## src/rtl/sram_bus_controller.sv

```systemverilog
// Single-byte read/write initiator for a 32Kx8 asynchronous SRAM.
// Sequences nCS/nOE/nWE with programmable setup, pulse and read intervals.
module sram_bus_controller #(
    parameter int ADDR_W    = 15,
    parameter int DATA_W    = 8,
    parameter int SETUP_CYC = 1,
    parameter int WE_CYC    = 2,
    parameter int READ_CYC  = 2
) (
    input  logic              clk,
    input  logic              nRST,
    input  logic              req_valid,
    output logic              req_ready,
    input  logic              req_write,
    input  logic [ADDR_W-1:0] req_addr,
    input  logic [DATA_W-1:0] req_wdata,
    output logic              resp_valid,
    output logic [DATA_W-1:0] resp_rdata,
    output logic [ADDR_W-1:0] sram_a,
    output logic [DATA_W-1:0] sram_d_write,
    input  logic [DATA_W-1:0] sram_d_read,
    output logic              sram_nCS,
    output logic              sram_nOE,
    output logic              sram_nWE
);

    typedef enum logic [2:0] {
        IDLE,
        W_SETUP,
        W_PULSE,
        W_HOLD,
        R_SETUP,
        R_OE,
        R_DONE
    } state_t;

    localparam logic [3:0] SETUP_LD = 4'(SETUP_CYC - 1);
    localparam logic [3:0] WE_LD    = 4'(WE_CYC - 1);
    localparam logic [3:0] READ_LD  = 4'(READ_CYC - 1);

    state_t              state_reg, state_next;
    logic [3:0]          cnt_reg, cnt_next;
    logic [ADDR_W-1:0]   addr_reg, addr_next;
    logic [DATA_W-1:0]   wdata_reg, wdata_next;
    logic [DATA_W-1:0]   rdata_reg, rdata_next;
    logic                ncs_reg, ncs_next;
    logic                noe_reg, noe_next;
    logic                nwe_reg, nwe_next;
    logic                resp_valid_reg, resp_valid_next;

    always_comb begin
        state_next      = state_reg;
        cnt_next        = (cnt_reg != 4'd0) ? cnt_reg - 4'd1 : 4'd0;
        addr_next       = addr_reg;
        wdata_next      = wdata_reg;
        rdata_next      = rdata_reg;

        case (state_reg)
            IDLE: begin
                if (req_valid) begin
                    addr_next = req_addr;
                    cnt_next  = SETUP_LD;
                    if (req_write) begin
                        wdata_next = req_wdata;
                        state_next = W_SETUP;
                    end else begin
                        state_next = R_SETUP;
                    end
                end
            end
            W_SETUP: begin
                if (cnt_reg == 4'd0) begin
                    state_next = W_PULSE;
                    cnt_next   = WE_LD;
                end
            end
            W_PULSE: begin
                if (cnt_reg == 4'd0) begin
                    state_next = W_HOLD;
                end
            end
            W_HOLD: state_next = IDLE;
            R_SETUP: begin
                if (cnt_reg == 4'd0) begin
                    state_next = R_OE;
                    cnt_next   = READ_LD;
                end
            end
            R_OE: begin
                // Data is sampled on the edge that closes the final nOE-low cycle.
                if (cnt_reg == 4'd0) begin
                    rdata_next = sram_d_read;
                    state_next = R_DONE;
                end
            end
            R_DONE:  state_next = IDLE;
            default: state_next = IDLE;
        endcase

        // Strobes are registered, so they are decoded from the state being entered.
        ncs_next        = !(state_next inside {W_SETUP, W_PULSE, W_HOLD, R_SETUP, R_OE});
        nwe_next        = (state_next != W_PULSE);
        noe_next        = (state_next != R_OE);
        resp_valid_next = (state_next inside {W_HOLD, R_DONE});
    end

    always_ff @(posedge clk or negedge nRST) begin
        if (!nRST) begin
            state_reg      <= IDLE;
            cnt_reg        <= 4'd0;
            addr_reg       <= '0;
            wdata_reg      <= '0;
            rdata_reg      <= '0;
            ncs_reg        <= 1'b1;
            noe_reg        <= 1'b1;
            nwe_reg        <= 1'b1;
            resp_valid_reg <= 1'b0;
        end else begin
            state_reg      <= state_next;
            cnt_reg        <= cnt_next;
            addr_reg       <= addr_next;
            wdata_reg      <= wdata_next;
            rdata_reg      <= rdata_next;
            ncs_reg        <= ncs_next;
            noe_reg        <= noe_next;
            nwe_reg        <= nwe_next;
            resp_valid_reg <= resp_valid_next;
        end
    end

    assign req_ready    = (state_reg == IDLE);
    assign resp_valid   = resp_valid_reg;
    assign resp_rdata   = rdata_reg;
    assign sram_a       = addr_reg;
    assign sram_d_write = wdata_reg;
    assign sram_nCS     = ncs_reg;
    assign sram_nOE     = noe_reg;
    assign sram_nWE     = nwe_reg;

endmodule

```

## config.mk

```make
export PLATFORM = ihp-sg13g2
export DESIGN_NAME = sram_bus_controller
export DESIGN_NICKNAME = d
export VERILOG_FILES = /design/src/rtl/sram_bus_controller.sv
export SDC_FILE = /design/constraint.sdc
export NUM_CORES = 1
export LEC_CHECK = 0
export BUFFER_PORTS_ARGS = -buffer_cell sg13g2_buf_4
export CAP_MARGIN = 15
export CORE_AREA = 17 17 121 124
export CTS_CLUSTER_SIZE = 5
export DETAILED_ROUTE_END_ITERATION = 10
export DIE_AREA = 0 0 138 141
export GPL_ROUTABILITY_DRIVEN = 0
export GPL_TIMING_DRIVEN = 1
export PLACE_DENSITY_LB_ADDON = 0.1
export SYNTH_ARGS = -nofsm -noshare
export SYNTH_HDL_FRONTEND = slang
export SYNTH_SLANG_ARGS = --single-unit
```

## constraint.sdc

```tcl
create_clock -name clk -period 1.5 [get_ports clk]
set_input_delay 0.15 -clock clk [delete_from_list [all_inputs] [get_ports clk]]
set_output_delay 0.15 -clock clk [all_outputs]
set_load 0.02 [all_outputs]
```

# ---- Yosys cells after proc, flatten, opt, wreduce, memory -nomap -nowiden
# Cells that the tools add are included.
dict set report totals {
  elab_cells 43
  register_bits 42
}
dict set report classes {
  reduce_logical 10
  n_addsub 1
  n_eq_ne 12
  muxes 11
}
# cell n
set ops {}
lappend ops {{3-bit two-way mux} 6}
lappend ops {{3-bit equality test, second input constant} 5}
lappend ops {{3-bit case mux with 5 select lines} 1}
lappend ops {{4-bit two-way mux} 3}
lappend ops {{3-bit by 2-bit equality test with 1-bit output, second input constant} 3}
lappend ops {{4-bit case mux with 2 select lines} 1}
lappend ops {{3-bit by 1-bit equality test with 1-bit output, second input constant} 2}
lappend ops {{5-bit nonzero test} 1}
lappend ops {{4-bit zero test} 1}
lappend ops {{2-bit AND reduction} 2}
lappend ops {{4-bit nonzero test} 1}
lappend ops {{4-bit by 1-bit subtractor with 4-bit output, second input constant} 1}
lappend ops {{3-bit zero test} 1}
lappend ops {{3-bit by 2-bit inequality test with 1-bit output, second input constant} 1}
lappend ops {{3-bit inequality test, second input constant} 1}
lappend ops {{3-bit AND reduction} 1}
lappend ops {{2-bit nonzero test} 1}
lappend ops {{2-bit OR reduction} 1}
lappend ops {{1-bit zero test} 1}

# ---- Logic depth before layout (Yosys ltp)
# Gate-level depths: netlist of run 1.
dict set report depth {
  depth_word 6
  ltp_mapped 6
}

# ---- Worst setup path before layout of run 1
# Ideal clock, no wire load.
dict set report synth_timing {
  path_type {reg-to-reg}
  from {reg state_reg[2]}
  to {reg addr_reg[10] (netlist: sram_a[10])}
  arrival_time_ns 0.919
  stages_incl_launch_ff 7
  slack_ns 0.459
  setup_ns 0.122
  path_cell_list {dfrbpq_1 buf_4 nor3_2 and2_1 buf_8 buf_8 mux2_1}
}
dict set report synth_via {
  elab_chain_cells 2
}
# element line_no
set synth_lines {}
lappend synth_lines {{from (decl)} 41} ;# state_t state_reg, state_next;
lappend synth_lines {{from (signal assigned)} 119} ;# state_reg <= state_next;
lappend synth_lines {{3-bit zero test} -}
lappend synth_lines {{net req_ready} 13} ;# output logic req_ready,
lappend synth_lines {{2-bit AND reduction (no source line)} -}
lappend synth_lines {{to (signal assigned)} 121} ;# addr_reg <= addr_next;
lappend synth_lines {{to (decl)} 43} ;# logic [ADDR_W-1:0] addr_reg, addr_next;
# The timed path passes the listed nets, and every way through them passes these cells.
# A chain may end at the register's enable or synchronous reset.

# ---- Worst setup path after layout of run 1
dict set report layout_timing {
  from {reg cnt_reg[0]}
  to {reg rdata_reg[5] (netlist: resp_rdata[5])}
}
dict set report layout_via {
  elab_chain_cells 2
}
# element line_no
set layout_lines {}
lappend layout_lines {{from (decl)} 42} ;# logic [3:0] cnt_reg, cnt_next;
lappend layout_lines {{from (signal assigned)} 120} ;# cnt_reg <= cnt_next;
lappend layout_lines {{4-bit zero test} 91} ;# if (cnt_reg == 4'd0) begin
lappend layout_lines {{2-bit AND reduction (no source line)} -}
lappend layout_lines {{to (signal assigned)} 123} ;# rdata_reg <= rdata_next;
lappend layout_lines {{to (decl)} 45} ;# logic [DATA_W-1:0] rdata_reg, rdata_next;
# Every way passes these cells.

==> reports/results.ini, run 1 <==
[outcome]
status=finished clean

[clocking]
cts_tree=built
root_buffer=buf_4
cts_inserted_buffers=9
post-cts-setup-buffer-count=0
clock_path_buffers=2
post_cts_resized=0
clk_pin_slew_ps=50
h-tree-depth=3
cts_hold_buf=0
clk_latency_ps=230
cts_sinks=42

[layout]
drive_gt1_share_pct=38.9
n_antenna_cell=0
area_growth_pct=37.5
nNetsFinal=247
fillers=643
final_common_cell=buf_4
fin_area_mm2=0.00432
largest_reg_flops=15
final_cell_mix=buf_4, dfrbpq_1, mux2_1, inv_1, buf_1

[timing]
fmax_ghz=0.806
period_needed_ps=1240
setup_tns_ps=0
clock_skew_ps=3.47
slew_headroom_pct=86.8
setup_viol=0
hold_viol=0
fanout_violations=0
rsz0062_at_grt=false
tightestPinTransition_ps=332
period_share_pct=82.7
drv_slew=0

[global_routing]
gr-total-overflow=0
grt_antenna_before_repair=0
grtUsageTotal_pct=4.75
grt_pass1_wl_mm=9.75
grt_pass1_vias=1359
grt_max_degree=9

[hold_path]
holdCritPathClass=in2reg

[floorplanning]
start_util_pct=29.7
die_area_mm2=0.0195
tapCellCount=0
chipHeight_um=141
pin_count=71
die_x_um=138
rows=27
core_mm2=0.0106

[worst_setup_path]
rrSetupSlack_ps=260
critical_path.startpoint_type=flip-flop
crit_path_end=resp_rdata[5]
worstPathRequired_ps=1610
cp_data_arrival_time_ps=1350
rr_endpoint=resp_rdata[5]
crit_fanout=8
worst_r2r_path_depth=4
worstSetupPathType=reg2reg
crit_start=cnt_reg[0]
worst_setup_path_end_kind=flip-flop
r2r_start=cnt_reg[0]

[synth]
synth_area_mm2=0.00314
yosysWarnings=1
synth_nets=159
synth_ff_type=dfrbpq_1
yosysSeqAreaShare_pct=65.5
syn_area_per_cell_um2=25.3
ys_types=22
ys_seq_elements=42
syn_inst=124

[route]
wl_mm=6.32
routed_via_density=5.44
first_iter_violations=63
postRouteAntennaNets=0
firstDrtPassIters=4
drc=0
wl_per_cell_um=29.2
vias=1174

[pwr]
p_leak_nw=424
ir_drop_uv=9630
p_per_area_mw_per_mm2=1040

[placement]
post_dp_cell_area_mm2=0.00415
io_buffers=70
hpwl_mm=5.09

[run]
maxCapViolCount=0

## worst max-delay path, cell delays in order (launching register included)
cell	delay (ps)
dfrbpq_1	230
nor4_2	330
nand3_1	160
buf_1	210
mux2_1	180
## where the power goes
group / total (mW) / switching, mW / internal, mW
sequential: 2.44 / 0.202 / 2.23
clock: 0.494 / 0.261 / 0.232
combinational: 1.56 / 0.684 / 0.872
## synthesized netlist by cell type (2+ instances only)
master,n,area share [%]
inv_1,6,1.0
a21o_1,2,0.81
mux2_1,31,18
nor2_1,4,0.92
a21oi_1,4,1.2
buf_4,3,1.4
nand3_1,4,1.2
dfrbpq_1,42,66
nand2_1,6,1.4
buf_8,2,1.5
nor3_1,3,0.87
nor2b_1,6,1.7
o21ai_1,2,0.58
## worst min path at each step
stage,start,end,slack [ps],depth (start not counted)
after CTS,sram_d_read[3],resp_rdata[3],90,2
after global placement,cnt_reg[3],cnt_reg[3],290,2
after global routing,sram_d_read[4],resp_rdata[4],70,2
after floorplan,nRST,cnt_reg[0],250,0
after detailed placement,cnt_reg[3],cnt_reg[3],290,2
final,req_wdata[7],sram_d_write[7],110,2
## layer usage
metal	vias to the layer above	routed length, um	part of all wire, %	track usage (%)
Metal1	643	-	-	-
Metal2	525	3680	58	12.8
Metal3	6	2620	41	7.02
Metal4	0	16	0.25	0
Metal5	-	0	0	0
## final cells by class
class                      count  area (um2)  area share, %
sequential                    42        2060           47.6
timing repair buffer          83        1110           25.8
multi-input combinational     70         951           22.0
clock buffer                   9         131           3.03
clock inverter                 6        32.7          0.756
inverter                       6        32.7          0.756
## cells by family (layout without fill, tap and decap cells)
family / count (synthesis) / count (layout) / synth area share [%]
xor gates and xnor gates: 2 / 2 / 0.924
muxes: 31 / 31 / 17.9
and+or+nand+nor: 28 / 28 / 8.43
buffers and inverters: 12 / 104 / 4.22
AOI/OAI and AO/OA: 9 / 9 / 3.00
DFF: 42 / 42 / 65.5
## metrics by stage
step | hold WS, ps | total power [mW] | instances | setup WS (ps) | util, %
floorplan | 247 | 3.29 | 124 | 459 | -
global placement | 290 | 4.01 | 201 | 307 | 39.3
detailed placement | 292 | 4.04 | 201 | 265 | 39.3
CTS | 91.9 | 4.56 | 216 | 240 | 40.8
global route | 73.7 | 4.74 | 216 | 177 | 40.8
finish | 106 | 4.48 | 216 | 260 | 40.8
Power figures use the tool's default switching activity.
==> inputs of run 2 (changes only) <==
ABC_AREA = 1   (was not set)
CORE_AREA = 17 17 119 122   (was 17 17 121 124)
DIE_AREA = 0 0 136 139   (was 0 0 138 141)
clock period = 1.15 ns   (was 1.5 ns; I/O delays follow)
==> run 2 against run 1 <==
Sequential power is 30% higher. Non-clock buffer count did not move. Synthesized cell count unchanged. Setup slack lost 130 ps. Hold slack worse by 36 ps. Critical endpoint is now sram_nCS. Largest cell class unchanged. Highest routed layer unchanged.
==> reports/results.ini, run 2 <==
[floorplanning]
start_util_pct=29.5  ; -0.19 points
die_area_mm2=0.0189  ; -2.8%
rows=27  ; unchanged
tapCellCount=0  ; unchanged
chipHeight_um=139  ; -1.4%
pin_count=71  ; unchanged
die_x_um=136  ; -1.4%
core_mm2=0.0103  ; -2.3%

[worst_setup_path]
worst_setup_path_end_kind=flip-flop
crit_family=simple AND/OR/NAND/NOR gates
cp_slowest_cell=dfrbpq_1
cp_slowest_stage_delay_ps=200  ; -130 ps
worstSetupPathType=reg2reg
worstPathRequired_ps=1260  ; -350 ps
cp_data_arrival_time_ps=1130  ; -220 ps
crit_path_frequent_cell=nand3_1
worst_r2r_path_depth=8  ; +4
cp_cell_sequence=nor2_2 > nand3_1 > buf_2 > nand2b_1 > nand2_2 > nor2b_2 > nand4_1 > nand3_1
crit_fanout=6  ; -2
critical_path.startpoint_type=flip-flop
path_buf_inv=1  ; unchanged
worst-path-stages=8  ; +4

[synth]
synth_nets=159  ; unchanged
synth_area_mm2=0.00305  ; -2.9%
yosysWarnings=1  ; unchanged
synth_comb_area_leader=multiplexers
netlist_top_cells_count=dfrbpq_1, mux2_1, inv_1
yosysMostFrequentCell=dfrbpq_1
syn_inst=124  ; unchanged
yosysSeqAreaShare_pct=67.5  ; +2.0 points
syn_area_per_cell_um2=24.6  ; -2.9%
synthSimpleGateAreaFrac_pct=8.75  ; +0.32 points
synthTopCellsByArea=dfrbpq_1, mux2_1, inv_1
yosysTopAreaCell=dfrbpq_1
synth_compound_area_share_pct=2.14  ; -0.86 points
synth.top_cell.area_share_pct=67.5  ; +2.0 points
ys_types=19  ; -14%
muxShareOfSynthArea_pct=18.5  ; +0.54 points
synth_ff_type=dfrbpq_1
synth_xor_area_share_pct=0  ; -0.92 points
ys_seq_elements=42  ; unchanged

[hold_path]
holdCritPathClass=in2reg
whs_path_depth=2  ; unchanged

[route]
wl_mm=6.02  ; -4.6%
drc=0  ; unchanged
wl_per_cell_um=27.5  ; -5.9%
routed_via_density=5.27  ; -3.0%
first_iter_violations=47  ; -25%
postRouteAntennaNets=0  ; unchanged
firstDrtPassIters=4  ; unchanged
vias=1155  ; -1.6%

[pwr]
p_leak_nw=406  ; -4.2%
p_per_area_mw_per_mm2=1340  ; +29%
ir_drop_uv=17100  ; +77%
power_frac_clock_pct=11.1  ; about the same
swShare_pct=25.4  ; -0.13 points
p_int_mw=4.30  ; +29%
switchingPower_mw=1.47  ; +28%
power_frac_comb_pct=34.0  ; -0.7 points
p_seq_share_pct=54.9  ; +0.6 points

[clocking]
cts_tree=built
cts_hold_buf=0  ; unchanged
cts_sinks=42  ; unchanged
clock_path_buffers=2  ; unchanged
clk_pin_slew_ps=40  ; about the same
post-cts-setup-buffer-count=0  ; unchanged
h-tree-depth=3  ; unchanged
post_cts_resized=0  ; unchanged
cts_inserted_buffers=9  ; unchanged
clk_latency_ps=230  ; about the same
root_buffer=buf_4

[timing]
fmax_ghz=0.981  ; +22%
setup_viol=0  ; unchanged
fanout_violations=0  ; unchanged
clock_skew_ps=5.23  ; +1.75 ps
tightestPinTransition_ps=200  ; -132 ps
rsz0062_at_grt=false
setup_tns_ps=0  ; unchanged
hold_slack_ps=69.9  ; -35.8 ps
slew_headroom_pct=92.0  ; +5.3 points
hold_viol=0  ; unchanged
period_needed_ps=1020  ; -221 ps
drv_slew=0  ; unchanged
period_share_pct=88.6  ; +5.9 points

[layout]
fillers=640  ; -0.47%
drive_gt1_share_pct=40.6  ; +1.8 points
regArea_mm2=0.00206  ; unchanged
nNetsFinal=250  ; +1.2%
final_cell_mix=buf_4, dfrbpq_1, mux2_1, inv_1, nand2_1
area_growth_pct=41.3
fin_area_mm2=0.00431  ; -0.25%
largest_reg_flops=15  ; unchanged
n_antenna_cell=0  ; unchanged
final_common_cell=buf_4
multi_input_area_um2=894  ; -5.9%

[placement]
io_buffers=70  ; unchanged
post_dp_cell_area_mm2=0.00414  ; -0.35%
hpwl_mm=4.95  ; -2.7%

[global_routing]
grt_pass1_wl_mm=9.53  ; -2.2%
gr-total-overflow=0  ; unchanged
grt_pass1_vias=1366  ; +0.52%
grtUsageTotal_pct=4.72  ; -0.031 points
grt_max_degree=9  ; unchanged
grt_antenna_before_repair=0  ; unchanged

[outcome]
status=finished clean

[run]
maxCapViolCount=0  ; unchanged

-- run 2: routing by layer --
metal	wire length, um	track usage, %	vias up
Metal2	3260	11.2	507
Metal1	-	-	644
Metal3	2750	7.96	4
Metal5	0	0	-
Metal4	9	0	0
-- run 2: power groups by stage --
stage                     clock network, mW  logic [mW]  registers, mW
after floorplan                           0       0.727           3.43
after CTS                             0.666        2.00           3.17
final                                 0.641        1.96           3.17
after global routing                  0.735        2.12           3.23
after detailed placement                  0        2.00           3.19
after global placement                    0        1.97           3.17
-- run 2: area by class of cell --
type	count	area share [%]
clock inverter	6	0.758
sequential	42	47.8
timing repair buffer	83	26.3
multi-input combinational	68	20.8
inverter	11	1.39
clock buffer	9	3.03
-- run 2: worst paths after layout --
| path | from | endpoint | slack (ps) |
|---|---|---|---|
| setup / recovery | cnt_reg[0] | sram_nCS | 130 |
| hold / removal | req_wdata[1] | sram_d_write[1] | 70 |
| setup reg to reg | cnt_reg[0] | sram_nCS | 130 |
| hold reg to reg | cnt_reg[0] | cnt_reg[0] | 290 |
| max in group asynchronous | nRST | sram_a[12] | 650 |
| min in group asynchronous | nRST | sram_d_write[1] | 100 |
-- run 2: cell families (layout without fill, tap and decap cells) --
kind of cell | after synthesis | count (layout)
buf+inv | 14 | 109
simple gates | 30 | 30
compound gates | 7 | 7
mux | 31 | 31
flops | 42 | 42
-- run 2: stage by stage --
stage	util [%]	setup slack [ps]	std cells	total power, mW
floorplan	-	176	124	4.16
global placement	40.1	122	204	5.14
detailed placement	40.1	80.8	204	5.19
CTS	41.6	71.5	219	5.84
global route	41.7	2.02	219	6.09
finish	41.7	131	219	5.77
==> inputs of run 3 (changes only) <==
CORE_AREA = 17 17 101 104   (was 17 17 119 122)
DIE_AREA = 0 0 118 121   (was 0 0 136 139)
==> run 3 against run 2 <==
Routed wire length down 2.2%. Count of clock-buffer cells in the layout unchanged. Combinational power about the same. Global-route usage up 1.3 points. Largest cell class unchanged. Highest routed layer unchanged.
==> reports/results.ini, run 3 (same netlist as run 2, synthesis figures left out) <==
[outcome]
status=finished clean

[placement]
hpwl_mm=4.79  ; -3.2%
dp_cells=203  ; -0.49%
io_buffers=70  ; unchanged

[route]
drc=0  ; unchanged
first_iter_violations=53  ; +13%
routed_via_density=5.26  ; -0.17%
postRouteAntennaNets=0  ; unchanged
firstDrtPassIters=4  ; unchanged
vias=1153  ; -0.17%
wl_per_cell_um=26.9  ; -2.2%
wl_mm=5.89  ; -2.2%

[timing]
hold_viol=0  ; unchanged
fmax_ghz=0.976  ; -0.52%
setup_viol=0  ; unchanged
clock_skew_ps=3.76  ; -1.47 ps
period_share_pct=89.1  ; +0.47 points
drv_slew=0  ; unchanged
setup_tns_ps=0  ; unchanged
period_needed_ps=1020  ; +5.35 ps
tightestPinTransition_ps=222  ; +21.5 ps
rsz0062_at_grt=false
slew_headroom_pct=91.2  ; -0.86 points
fanout_violations=0  ; unchanged

[floorplanning]
chipHeight_um=121  ; -13%
start_util_pct=43.9  ; +14 points
pin_count=71  ; unchanged
die_x_um=118  ; -13%
die_area_mm2=0.0143  ; -24%
rows=22  ; -19%
core_mm2=0.00695  ; -33%
tapCellCount=0  ; unchanged

[layout]
final_common_cell=buf_4
final_cell_mix=buf_4, dfrbpq_1, mux2_1, inv_1, nand2_1
largest_reg_flops=15  ; unchanged
n_antenna_cell=0  ; unchanged
area_growth_pct=41.4  ; about the same
final_cells=219  ; unchanged
multi_input_area_um2=894  ; unchanged
nNetsFinal=250  ; unchanged
final_core_util_pct=62.1  ; +20 points
drive_gt1_share_pct=41.6  ; +0.91 points
fillers=339  ; -47%
regArea_mm2=0.00206  ; unchanged

[clocking]
clock_path_buffers=2  ; unchanged
cts_tree=built
cts_sinks=42  ; unchanged
clk_pin_slew_ps=40  ; about the same
clk_latency_ps=220  ; about the same
cts_inserted_buffers=9  ; unchanged
h-tree-depth=3  ; unchanged
root_buffer=buf_4

[pwr]
p_int_mw=4.31  ; +0.25%
switchingPower_mw=1.46  ; -0.70%
ir_drop_uv=11100  ; -35%
p_leak_nw=200  ; -51%
power_frac_comb_pct=34.4  ; +0.4 points
p_seq_share_pct=54.8  ; about the same
p_per_area_mw_per_mm2=1340  ; about the same
swShare_pct=25.3  ; -0.18 points
power_frac_clock_pct=10.8  ; -0.3 points

[worst_setup_path]
crit_family=buffers and inverters
worst_setup_path_end_kind=flip-flop
cp_data_arrival_time_ps=1130  ; about the same
cp_slowest_stage_delay_ps=230  ; +30 ps
crit_fanout=8  ; +2
critical_path.startpoint_type=flip-flop
cp_cell_sequence=nor2_1 > nand3_1 > buf_1 > buf_2 > mux2_1
path_buf_inv=2  ; +1
worstPathRequired_ps=1260  ; about the same
cp_slowest_cell=dfrbpq_1
worstSetupPathType=reg2reg

[global_routing]
grt_pass1_wl_mm=9.07  ; -4.8%
grt_pass1_vias=1285  ; -5.9%
grtUsageTotal_pct=5.98  ; +1.3 points
gr-total-overflow=0  ; unchanged
grt_antenna_before_repair=0  ; unchanged
grt_max_degree=9  ; unchanged

[run]
maxCapViolCount=0  ; unchanged

[hold_path]
holdCritPathClass=in2reg

## run 3: layer usage
metal | wire length (um) | up-vias | track usage, %
Metal5 | 0 | - | 0
Metal1 | - | 639 | -
Metal3 | 2470 | 10 | 8.84
Metal2 | 3380 | 504 | 16.1
Metal4 | 30 | 0 | 0
## run 3: power groups by stage
stage | clock, mW | combinational (mW) | sequential (mW)
global route | 0.703 | 2.14 | 3.22
CTS | 0.645 | 1.99 | 3.17
finish | 0.623 | 1.99 | 3.16
global placement | 0 | 1.95 | 3.17
detailed placement | 0 | 1.98 | 3.19
floorplan | 0 | 0.727 | 3.43
## run 3: cell type report
type / instances / area share, %
clock buffers: 9 / 3.03
clock inverters: 6 / 0.758
flip-flops and latches: 42 / 47.7
multi-input cells: 68 / 20.7
repair buffers: 83 / 26.3
inverters: 11 / 1.39
## run 3: stage by stage
step / power (mW) / hold slack, ps / cell area (um2) / setup slack (ps)
finish: 5.77 / 77.7 / 4310 / 125
global route: 6.06 / 52.4 / 4310 / 20.5
CTS: 5.81 / 69.0 / 4290 / 67.4
detailed placement: 5.17 / 270 / 4120 / 86.9
global placement: 5.12 / 261 / 4120 / 120
floorplan: 4.16 / 212 / 3050 / 176
## run 3: final timing paths
path                              startpoint              end  slack, ps  cells past startpoint
worst max-delay path            state_reg[0]        sram_a[1]        130                      5
worst max register to register  state_reg[0]        sram_a[1]        130                      5
worst min-delay path            req_wdata[2]  sram_d_write[2]         80                      2
max in group asynchronous               nRST       cnt_reg[3]        710                      3
worst min register to register    cnt_reg[0]       cnt_reg[0]        280                      1
min in group asynchronous               nRST  sram_d_write[3]         90                      1
## run 3: repair_timing
action                                 CTS  global route
setup endpoints to repair                0            22
setup buffers                            0             1
resized for setup                        0             3
endpoints found under the hold margin    0             0
hold buffers                             0             0
